==> config.mk <==
export PLATFORM = asap7
export DESIGN_NAME = lua_mem_arbiter
export DESIGN_NICKNAME = d
export VERILOG_FILES = /design/src/rtl/lua_cpu_pkg.sv /design/src/rtl/lua_rr_pick.sv /design/src/rtl/lua_mem_arbiter.sv
export SDC_FILE = /design/constraint.sdc
export NUM_CORES = 1
export LEC_CHECK = 0
export BUFFER_PORTS_ARGS = -buffer_cell BUFx2_ASAP7_75t_R
export CAP_MARGIN = 10
export CORE_UTILIZATION = 39
export CORNER = BC
export CTS_CLUSTER_DIAMETER = 20
export DETAILED_ROUTE_END_ITERATION = 6
export GPL_ROUTABILITY_DRIVEN = 0
export GPL_TIMING_DRIVEN = 0
export PLACE_DENSITY = 0.94
export SETUP_SLACK_MARGIN = 20.0
export SLEW_MARGIN = 20
export SYNTH_ARGS = -nofsm -noshare
export SYNTH_HDL_FRONTEND = slang
export SYNTH_SLANG_ARGS = --single-unit
==> constraint.sdc <==
# times in ps, capacitances in fF
create_clock -name clock_sink_clk -period 230 [get_ports clock_sink_clk]
set_input_delay 11.5 -clock clock_sink_clk [delete_from_list [all_inputs] [get_ports clock_sink_clk]]
set_output_delay 11.5 -clock clock_sink_clk [all_outputs]
set_load 10 [all_outputs]
==> src/rtl/lua_cpu_pkg.sv <==
// lua_cpu_pkg: shared types and constants for the Lua execution unit.
package lua_cpu_pkg;
    typedef enum logic {IDLE = 1'b0, GRANTED = 1'b1} arb_state_e;
    localparam int AV_DW = 32;
    localparam int AV_AW = 32;
    localparam int REQ_FETCH = 0;
    localparam int REQ_RA = 1;
    localparam int REQ_WB = 2;
endpackage

==> src/rtl/lua_rr_pick.sv <==
// lua_rr_pick: combinational round-robin selector, first candidate after last.
module lua_rr_pick #(
    parameter int N = 3,
    parameter int IW = 2
) (
    input  logic [N-1:0]  cand,
    input  logic [IW-1:0] last,
    output logic          found,
    output logic [IW-1:0] idx
);
    // Walk from farthest to nearest so the nearest candidate is written last.
    always_comb begin
        found = 1'b0;
        idx = '0;
        for (int k = N; k >= 1; k--) begin
            if (cand[(int'(last) + k) % N]) begin
                found = 1'b1;
                idx = IW'((int'(last) + k) % N);
            end
        end
    end
endmodule

==> src/rtl/lua_mem_arbiter.sv <==
// lua_mem_arbiter: round-robin arbiter with lock sharing one Avalon-MM master.
module lua_mem_arbiter
    import lua_cpu_pkg::*;
#(
    parameter int NREQ = 3,
    parameter int MAX_LOCK = 16
) (
    input  logic                 clock_sink_clk,
    input  logic                 reset_sink_reset_n,
    input  logic [NREQ-1:0]      req_read,
    input  logic [NREQ-1:0]      req_write,
    input  logic [NREQ-1:0]      req_lock,
    input  logic [NREQ*AV_AW-1:0] req_address,
    input  logic [NREQ*AV_DW-1:0] req_writedata,
    output logic [NREQ-1:0]      req_waitrequest,
    output logic [AV_DW-1:0]     req_readdata,
    output logic [NREQ-1:0]      grant,
    output logic [AV_AW-1:0]     avalon_master_address,
    output logic [AV_DW-1:0]     avalon_master_writedata,
    output logic                 avalon_master_read,
    output logic                 avalon_master_write,
    input  logic [AV_DW-1:0]     avalon_master_readdata,
    input  logic                 avalon_master_waitrequest,
    output logic                 protocol_err,
    output logic                 lock_timeout
);
    localparam int IW = (NREQ > 1) ? $clog2(NREQ) : 1;

    arb_state_e    state_q, state_d;
    logic [IW-1:0] g_q, g_d, last_q, last_d, win;
    logic [7:0]    lcnt_q, lcnt_d;
    logic          perr_q, perr_d, lto_q, lto_d, found, cmd;

    lua_rr_pick #(.N(NREQ), .IW(IW)) u_pick (
        .cand  (req_read | req_write),
        .last  (last_q),
        .found (found),
        .idx   (win)
    );

    assign req_readdata = avalon_master_readdata;
    assign protocol_err = perr_q;
    assign lock_timeout = lto_q;
    assign cmd = req_read[g_q] | req_write[g_q];

    always_comb begin
        grant = '0;
        avalon_master_address = '0;
        avalon_master_writedata = '0;
        avalon_master_read = 1'b0;
        avalon_master_write = 1'b0;
        req_waitrequest = '1;
        if (state_q == GRANTED) begin
            grant[g_q] = 1'b1;
            avalon_master_address = req_address[AV_AW*int'(g_q) +: AV_AW];
            avalon_master_writedata = req_writedata[AV_DW*int'(g_q) +: AV_DW];
            avalon_master_read = req_read[g_q] & ~req_write[g_q];
            avalon_master_write = req_write[g_q];
            req_waitrequest[g_q] = avalon_master_waitrequest;
        end
    end

    always_comb begin
        state_d = state_q;
        g_d = g_q;
        last_d = last_q;
        lcnt_d = lcnt_q;
        lto_d = lto_q;
        perr_d = perr_q | |(req_read & req_write);
        if (state_q == IDLE) begin
            if (found) begin
                state_d = GRANTED;
                g_d = win;
                last_d = win;
                lcnt_d = '0;
            end
        end else if (cmd) begin
            // A stalled command holds the bus and freezes the lock counter.
            if (!avalon_master_waitrequest) begin
                state_d = req_lock[g_q] ? GRANTED : IDLE;
                lcnt_d = '0;
            end
        end else if (!req_lock[g_q]) begin
            state_d = IDLE;
        end else begin
            lcnt_d = lcnt_q + 8'd1;
            if (lcnt_q == 8'(MAX_LOCK - 1)) begin
                lto_d = 1'b1;
                state_d = IDLE;
            end
        end
    end

    always_ff @(posedge clock_sink_clk) begin
        if (!reset_sink_reset_n) begin
            state_q <= IDLE;
            g_q <= '0;
            last_q <= IW'(NREQ - 1);
            lcnt_q <= '0;
            perr_q <= 1'b0;
            lto_q <= 1'b0;
        end else begin
            state_q <= state_d;
            g_q <= g_d;
            last_q <= last_d;
            lcnt_q <= lcnt_d;
            perr_q <= perr_d;
            lto_q <= lto_d;
        end
    end
endmodule
==> impl_metrics.yaml, run 1 <==
sta:
  min_period_ps: 227
  drv_slew: 0
  finalHoldViolations: 0
  tns_ps: 0
  rsz0062_at_grt: "true"
  slew_headroom_pct: 87.6
  worst_pin_slew_ps: 39.8
  timing.fmax_ghz: 4.40
  setup_viol: 0
  skew_ps: 1.49
  fin_crit_sh_pct: 98.7
cts:
  path_clk_slew_ps: 14
  clk_path_buf_depth: 2
  clock-sinks: 14
  cts_buffers: 3
  root_buffer: "BUFx4"
  htreeDepth: 1
  clk_latency_ps: 38
  tritoncts: "done"
finish:
  layout_common_cells: "291 x BUFx2, 134 x AND2x2, 71 x AO21x1"
  final_util_pct: 70.0
  final_nets: 1014
  fin_area_um2: 78.5
  drive_gt1_share_pct: 72.7
  synthToLayoutAreaGrowth_pct: 76.4
  diodes: 0
  layout_commonest_cell: "BUFx2"
  fillers: 514
global_routing:
  grt_overflow: 0
  grt_pass1_wl_mm: 2.92
  grt_pass1_vias: 5581
  grt.total_usage_pct: 14.0
  grt_max_degree: 11
yosys:
  syn_area_um2: 44.5
  synth_compound_area_share_pct: 42.5
  yosys.area_share.simple_pct: 34.7
  synthesis.nets: 682
  synthTopCellsByArea: "AND2x2 27%, AO22x1 20%, AO21x1 14%"
  syn-instance-count: 446
  synth_top_area_share_pct: 26.9
  synth_comb_area_leader: "compound AO/OA/AOI/OAI gates"
  synth_seq_cells: 14
  ys_seq_area_share_pct: 9.18
  yosysUniqueCellTypes: 26
  synth_top_cell_by_area: "AND2x2"
  synth_xor_area_share_pct: 0
  syn_avg_cell_area_um2: 0.0997
  ys_warn_count: 1
  yosys.area_share.adder_pct: 0
power_and_ir_drop:
  powerDensity_nw_per_um2: 12700
  peakVddDrop_uv: 6550
  p_leak_nw: 57.7
  p_total_mw: 0.998
place:
  dp_hpwl_mm: 1.55
  portBuffers: 309
  place_area_um2: 69.3
die:
  rows: 39
  die_width_um: 12.7
  die_y_um: 12.7
  ios: 342
  dieArea_um2: 161
  core_area_um2: 112
  initial_utilization_pct: 39.7
drt:
  drt_wl_total_mm: 2.06
  drc: 0
  final_antenna_net_count: 0
  num_vias: 5958
  wl_m3_um: 933
  avgViaCountPerCell: 6.97
  wl_m2_um: 582
  drt_iter0_markers: 45
  wl_m4_um: 346
  dr.pass1.iters: 4
  drt-wirelength-per-cell_um: 2.41
critical_path:
  start_kind: "register"
  timing.rr.end: "lcnt_q[7]"
  endpoint_kind: "primary output"
  worstRegToRegCells: 9
  r2r_start: "g_q[1]"
  worstPathArrival_ps: 216
  crit_type: "reg -> out"
  cp_max_fo: 10
  r2r_setup_slack_ps: 11
  crit_required_ps: 219
hold_path:
  holdPathEnd: "protocol_err"
  hold_class: "in -> reg"
  min_from: "req_read[2]"
  worstHoldPathCells: 3
outcome:
  outcome: "completed"
flow_run:
  drv_cap: 0
flip-flops by register name (all words and copies together) (netlist names):
name          flops
last_q            1
g_q               2
state_q           1
lcnt_q            8
lock_timeout      1
protocol_err      1
stage by stage:
| stage | cells | hold WS [ps] | setup WS (ps) |
|---|---|---|---|
| floorplan | 446 | 17.6 | 21.9 |
| CTS | 847 | 5.01 | 8.25 |
| global placement | 833 | 37.1 | 19.7 |
| detailed placement | 833 | 37.2 | 19.0 |
| finish | 855 | 4.75 | 2.93 |
| global route | 855 | 4.59 | -3.89 |
critical path, stage by stage, from the launching register on:
cell and delay [ps]:
DFFHQNx1 38, BUFx6f 19, BUFx12f 16, BUFx12f 15, AND2x2 16, AO21x1 17
AO22x1 20, AND2x2 16, BUFx6f 16
cell families (layout without fill, tap and decap cells):
group,after synthesis,in the layout
AOI/OAI and AO/OA,171,171
and+or+nand+nor,173,173
DFF,14,14
buffers and inverters,88,419
Yosys cell counts:
cell and number:
OA21x2 7, BUFx2 71, BUFx6f 1, AND4x1 6
AO21x1 72, AOI22x1 3, OA211x2 2, NAND2x1 4
AOI221x1 1, AND3x1 7, AOI211x1 1, AO22x1 68
INVx2 1, AOI21x1 1, AO21x2 3, INVx1 15
OAI21x1 2, OR4x1 2, AND2x2 137, AO32x1 11
NOR2x1 6, DFFHQNx1 14, NAND3x1 1, AND2x4 2
OR3x1 3, OR2x2 5
worst max-delay path by stage:
| stage | start | endpoint | slack, ps | depth (start not counted) |
|---|---|---|---|---|
| finish | g_q[1] | avalon_master_address[5] | 3 | 8 |
| global route | g_q[1] | avalon_master_address[5] | -4 | 8 |
| CTS | g_q[1] | avalon_master_address[17] | 8 | 8 |
| detailed placement | g_q[0] | avalon_master_address[30] | 19 | 7 |
| global placement | g_q[0] | avalon_master_address[24] | 20 | 7 |
| floorplan | g_q[1] | req_waitrequest[2] | 22 | 6 |
cell type report:
class                           count  area (um2)  share of cell area, %
Multi-Input combinational cell    344        34.7                   44.2
Sequential cell                    14        4.08                   5.20
Clock buffer                        4       0.423                  0.539
Inverter                           16       0.787                   1.00
Buffer                             72        7.49                   9.55
Tap cell                           78        2.27                   2.90
Timing Repair Buffer              327        28.7                   36.6
where the power goes:
group / internal (mW) / switching (mW) / leakage [nW]
registers: 0.0964 / 0.00274 / 2.27
logic: 0.398 / 0.425 / 55.2
clock network: 0.0417 / 0.0341 / 0.315
what timing repair did:
item / in CTS / in global routing
gates resized for setup: 207 / 52
endpoints found under the setup margin: 69 / 76
hold buffers: 1 / 0
setup buffers: 7 / 6
pin swaps: 0 / 5
endpoints found under the hold margin: 1 / 0
cloned: 2 / 2
per-layer routing:
metal  vias to the layer above  GRT usage, %  share of wire, %
M7                           -             0                 0
M6                           0             0                 0
M5                           0          7.35               9.6
M4                         216          5.72                17
M3                         699          27.6                45
M2                        2837          28.3                28
M1                        2206             -                 -
Power figures use the tool's default switching activity.
==> run 2, diff against run 1 <==
--- a/config.mk
+++ b/config.mk
@@ -7,6 +7,7 @@
 export LEC_CHECK = 0
 export BUFFER_PORTS_ARGS = -buffer_cell BUFx2_ASAP7_75t_R
 export CAP_MARGIN = 10
+export CORE_ASPECT_RATIO = 0.6
 export CORE_UTILIZATION = 39
 export CORNER = BC
 export CTS_CLUSTER_DIAMETER = 20
==> impl_metrics.yaml, run 2 (synthesis gave the netlist of run 1 again) <==
drt:
  drt-wirelength-per-cell_um: 2.46
  num_vias: 5791
  drt_wl_total_mm: 2.05
  dr.pass1.iters: 3
  avgViaCountPerCell: 6.98
  final_antenna_net_count: 0
  drt_iter0_markers: 84
  drc: 0
cts:
  path_clk_slew_ps: 13
  clock-sinks: 14
  clk_latency_ps: 37
  htreeDepth: 1
  cts_buffers: 3
  tritoncts: "done"
  clk_path_buf_depth: 2
  root_buffer: "BUFx4"
finish:
  fillers: 536
  largestRegisters: "lcnt_q (8), g_q (2)"
  layout_commonest_cell: "BUFx2"
  top_register: "lcnt_q"
  largest_reg_flops: 8
  layout_common_cells: "292 x BUFx2, 134 x AND2x2, 71 x AO21x1"
  drive_gt1_share_pct: 72.7
  final_nets: 1008
  synthToLayoutAreaGrowth_pct: 73.8
  diodes: 0
sta:
  slew_headroom_pct: 86.3
  tns_ps: 0
  fin_crit_sh_pct: 97.5
  hold_ws_ps: 5.59
  setup_viol: 0
  drv_slew: 0
  timing.fmax_ghz: 4.46
  min_period_ps: 224
  skew_ps: 1.46
  worst_pin_slew_ps: 43.8
  rsz0062_at_grt: "true"
  finalHoldViolations: 0
critical_path:
  r2r_setup_slack_ps: 15
  worstPathArrival_ps: 213
  crit_required_ps: 219
  crit_type: "reg -> out"
  cp_max_fo: 10
  slowest_delay_ps: 38
  cpMaxStageDelayCell: "DFFHQNx1"
  crit_chain: "BUFx6f, BUFx12f, BUFx12f, AND2x2, AO21x1, AO22x1, AND2x2, BUFx6f"
  endpoint_kind: "primary output"
  start_kind: "register"
power_and_ir_drop:
  power.share.clock_pct: 6.2
  p_int_mw: 0.523
  p_total_mw: 0.981
  p_sw_mw: 0.458
  peakVddDrop_uv: 3100
  p_leak_nw: 57.0
  powerDensity_nw_per_um2: 12700
  p_seq_share_pct: 10.1
  switching_share_pct: 46.7
  combPwrFrac_pct: 83.7
flow_run:
  drv_cap: 0
die:
  core_area_um2: 111
  initial_utilization_pct: 40.0
  die_width_um: 15.8
  dieArea_um2: 162
  die_y_um: 10.3
  ios: 342
  rows: 30
hold_path:
  hold_class: "in -> reg"
global_routing:
  grt_overflow: 0
  grt.total_usage_pct: 14.3
  grt_max_degree: 11
  grt_pass1_vias: 5565
  grt_pass1_wl_mm: 2.94
outcome:
  outcome: "completed"
place:
  portBuffers: 309
  dp_hpwl_mm: 1.62
## run 2: cell count changes in the layout (fill, tap and decap cells not counted), moves of 2 or more
cell,delta
BUFx3,-7
AO22x1,-2
AO22x2,+2
BUFx6f,-2
## run 2: stage by stage
step / instances / cell area, um2 / utilization, % / setup WS, ps
global placement: 815 / 68.8 / 61.9 / 20.4
floorplan: 446 / 44.5 / - / 21.9
detailed placement: 815 / 68.8 / 61.9 / 19.4
finish: 830 / 77.3 / 69.6 / 5.73
CTS: 827 / 76.0 / 68.4 / 10.2
global route: 830 / 77.3 / 69.6 / 4.11
## run 2: layout make-up
| type | instances | area [um2] | area share [%] |
|---|---|---|---|
| Tap cell | 60 | 1.75 | 2.26 |
| Buffer | 72 | 7.64 | 9.88 |
| Inverter | 16 | 0.773 | 0.999 |
| Sequential cell | 14 | 4.08 | 5.28 |
| Multi-Input combinational cell | 344 | 34.8 | 45.1 |
| Timing Repair Buffer | 321 | 27.9 | 36.1 |
| Clock buffer | 3 | 0.306 | 0.396 |
## run 2: path summary, 6_finish.rpt
path,end,cells past startpoint,startpoint
min,protocol_err,3,req_read[2]
max,avalon_master_writedata[28],8,g_q[1]
min reg2reg,lcnt_q[6],1,lcnt_q[6]
max reg2reg,lcnt_q[7],9,g_q[1]
## run 2: power by group through the flow
stage          sequential [mW]  clock (mW)  combinational, mW
2_1_floorplan            0.102           0              0.520
6_report                0.0992      0.0604              0.821
3_3_place_gp             0.102           0              0.694
3_5_place_dp             0.102           0              0.699
4_1_cts                 0.0992      0.0610              0.799
5_1_grt                 0.0994      0.0634              0.841
## run 2: repair_timing
item,in CTS,in global routing
resized for setup,233,24
setup buffers,6,2
pin swaps,1,3
cloned,2,1
hold buffers,1,0
setup endpoints to repair,69,76
endpoints found under the hold margin,1,0
## run 2: critical path, delay by kind of cell, from the launching register on
family	cells	cell delay [ps]
simple gates	2	31
flops	1	38
buf+inv	4	66
compound gates	2	36
## run 2: routing by layer
metal / wire length [um] / global-route usage, %
M7: 0 / 0
M2: 594 / 28.7
M4: 450 / 9.79
M6: 0 / 0
M5: 205 / 7.98
M3: 795 / 24.4
==> run 3, diff against run 2 <==
--- a/config.mk
+++ b/config.mk
@@ -14,7 +14,7 @@
 export DETAILED_ROUTE_END_ITERATION = 6
 export GPL_ROUTABILITY_DRIVEN = 0
 export GPL_TIMING_DRIVEN = 0
-export PLACE_DENSITY = 0.94
+export PLACE_DENSITY_LB_ADDON = 0.15
 export SETUP_SLACK_MARGIN = 20.0
 export SLEW_MARGIN = 20
 export SYNTH_ARGS = -nofsm -noshare
==> impl_metrics.yaml, run 3 (synthesis gave the netlist of run 1 again) <==
outcome:
  outcome: "completed"
hold_path:
  holdPathEnd: "protocol_err"
  hold_class: "in -> reg"
  worstHoldPathCells: 3
  min_from: "req_read[0]"
cts:
  cts_buffers: 3
  clk_latency_ps: 38
  htreeDepth: 1
  clock-sinks: 14
  path_clk_slew_ps: 15
  clk_path_buf_depth: 2
  root_buffer: "BUFx4"
  tritoncts: "done"
finish:
  layout_commonest_cell: "BUFx2"
  layout.cells.non_filler: 837
  fillers: 628
  largest_reg_flops: 8
  diodes: 0
  drive_gt1_share_pct: 73.0
  fin_area_um2: 78.0
  top_register: "lcnt_q"
  final_nets: 1014
  synthToLayoutAreaGrowth_pct: 75.4
  layout_common_cells: "290 x BUFx2, 128 x AND2x2, 71 x AO21x1"
  largestRegisters: "lcnt_q (8), g_q (2)"
power_and_ir_drop:
  switching_share_pct: 45.9
  combPwrFrac_pct: 82.5
  p_sw_mw: 0.459
  peakVddDrop_uv: 2780
  power.share.clock_pct: 7.5
  p_int_mw: 0.542
  p_total_mw: 1.00
  p_leak_nw: 57.4
  powerDensity_nw_per_um2: 12800
  p_seq_share_pct: 10.0
place:
  dp_hpwl_mm: 1.61
  pre_cts_ws_ps: 21.2
  place_area_um2: 68.8
  portBuffers: 309
  dp_cells: 815
flow_run:
  drv_cap: 0
die:
  core_area_um2: 111
  die_y_um: 10.3
  ios: 342
  die_width_um: 15.8
  initial_utilization_pct: 40.0
  rows: 30
  dieArea_um2: 162
global_routing:
  grt_max_degree: 11
  grt_overflow: 0
  grt_pass1_vias: 5635
  grt.total_usage_pct: 13.6
  grt_pass1_wl_mm: 2.84
drt:
  dr.pass1.iters: 4
  drt_wl_total_mm: 1.93
  drt_iter0_markers: 60
  drc: 0
  num_vias: 5697
  drt-wirelength-per-cell_um: 2.31
  final_antenna_net_count: 0
  avgViaCountPerCell: 6.81
critical_path:
  endpoint_kind: "primary output"
  crit_required_ps: 219
  cp_max_fo: 7
  r2r_start: "g_q[1]"
  worstRegToRegCells: 9
  worstPathArrival_ps: 214
  start_kind: "register"
  crit_type: "reg -> out"
  timing.rr.end: "lcnt_q[7]"
  r2r_setup_slack_ps: 11
sta:
  finalHoldViolations: 0
  fin_crit_sh_pct: 97.9
  skew_ps: 1.65
  min_period_ps: 225
  drv_slew: 0
  setup_slack_ps: 4.76
  timing.fmax_ghz: 4.44
  rsz0062_at_grt: "true"
  tns_ps: 0
  worst_pin_slew_ps: 43.0
  setup_viol: 0
  slew_headroom_pct: 86.6
-- run 3: cell types whose count changed in the layout (fill, tap and decap cells not counted), moves of 2 or more --
cell,delta
BUFx12f,-4
BUFx2,-2
BUFx4f,+4
AND2x2,-6
BUFx3,+3
BUFx6f,+5
AND2x4,+6
-- run 3: per-layer routing --
metal	track usage [%]	routed length [um]
M7	0	0
M3	23.9	758
M2	26.5	612
M6	0	0
M4	9.04	351
M5	8.11	210
-- run 3: final cells by class --
class / instances / area [um2] / share of cell area [%]
plain buffers: 72 / 7.13 / 9.14
flip-flops and latches: 14 / 4.10 / 5.25
well taps: 60 / 1.75 / 2.24
inverters: 16 / 0.758 / 0.972
repair buffers: 327 / 28.7 / 36.8
multi-input cells: 344 / 35.2 / 45.1
clock buffers: 4 / 0.423 / 0.542
-- run 3: timing repair --
action	CTS	global route
endpoints found under the setup margin	69	76
gates cloned	2	4
setup buffers	8	3
hold buffers	1	0
hold endpoints to repair	1	0
pin swaps	1	11
resized for setup	233	34
-- run 3: power groups by stage --
| stage | clock network [mW] | logic (mW) | registers [mW] |
|---|---|---|---|
| floorplan | 0 | 0.520 | 0.102 |
| global placement | 0 | 0.691 | 0.102 |
| detailed placement | 0 | 0.697 | 0.102 |
| CTS | 0.0754 | 0.798 | 0.0993 |
| global route | 0.0796 | 0.849 | 0.0998 |
| finish | 0.0754 | 0.827 | 0.0997 |
-- run 3: worst max-delay path: stages (launching register included) --
cell,delay (ps)
DFFHQNx1,38
BUFx6f,19
BUFx12f,16
BUFx4f,16
AND2x2,15
AO21x1,16
AO22x1,18
AND2x2,15
BUFx6f,16
-- run 3: worst max path at each step --
stage,start,endpoint
after detailed placement,g_q[1],avalon_master_address[6]
after global routing,g_q[1],avalon_master_address[20]
after global placement,g_q[1],avalon_master_address[21]
after floorplan,g_q[1],req_waitrequest[2]
after CTS,g_q[1],avalon_master_address[18]
final,g_q[1],avalon_master_address[20]
-- run 3: metrics by stage --
step                utilization (%)  hold slack (ps)
detailed placement             61.9             40.3
finish                         70.2             5.71
floorplan                         -             17.6
global placement               61.9             39.6
global route                   70.2             4.77
CTS                            68.3             5.41
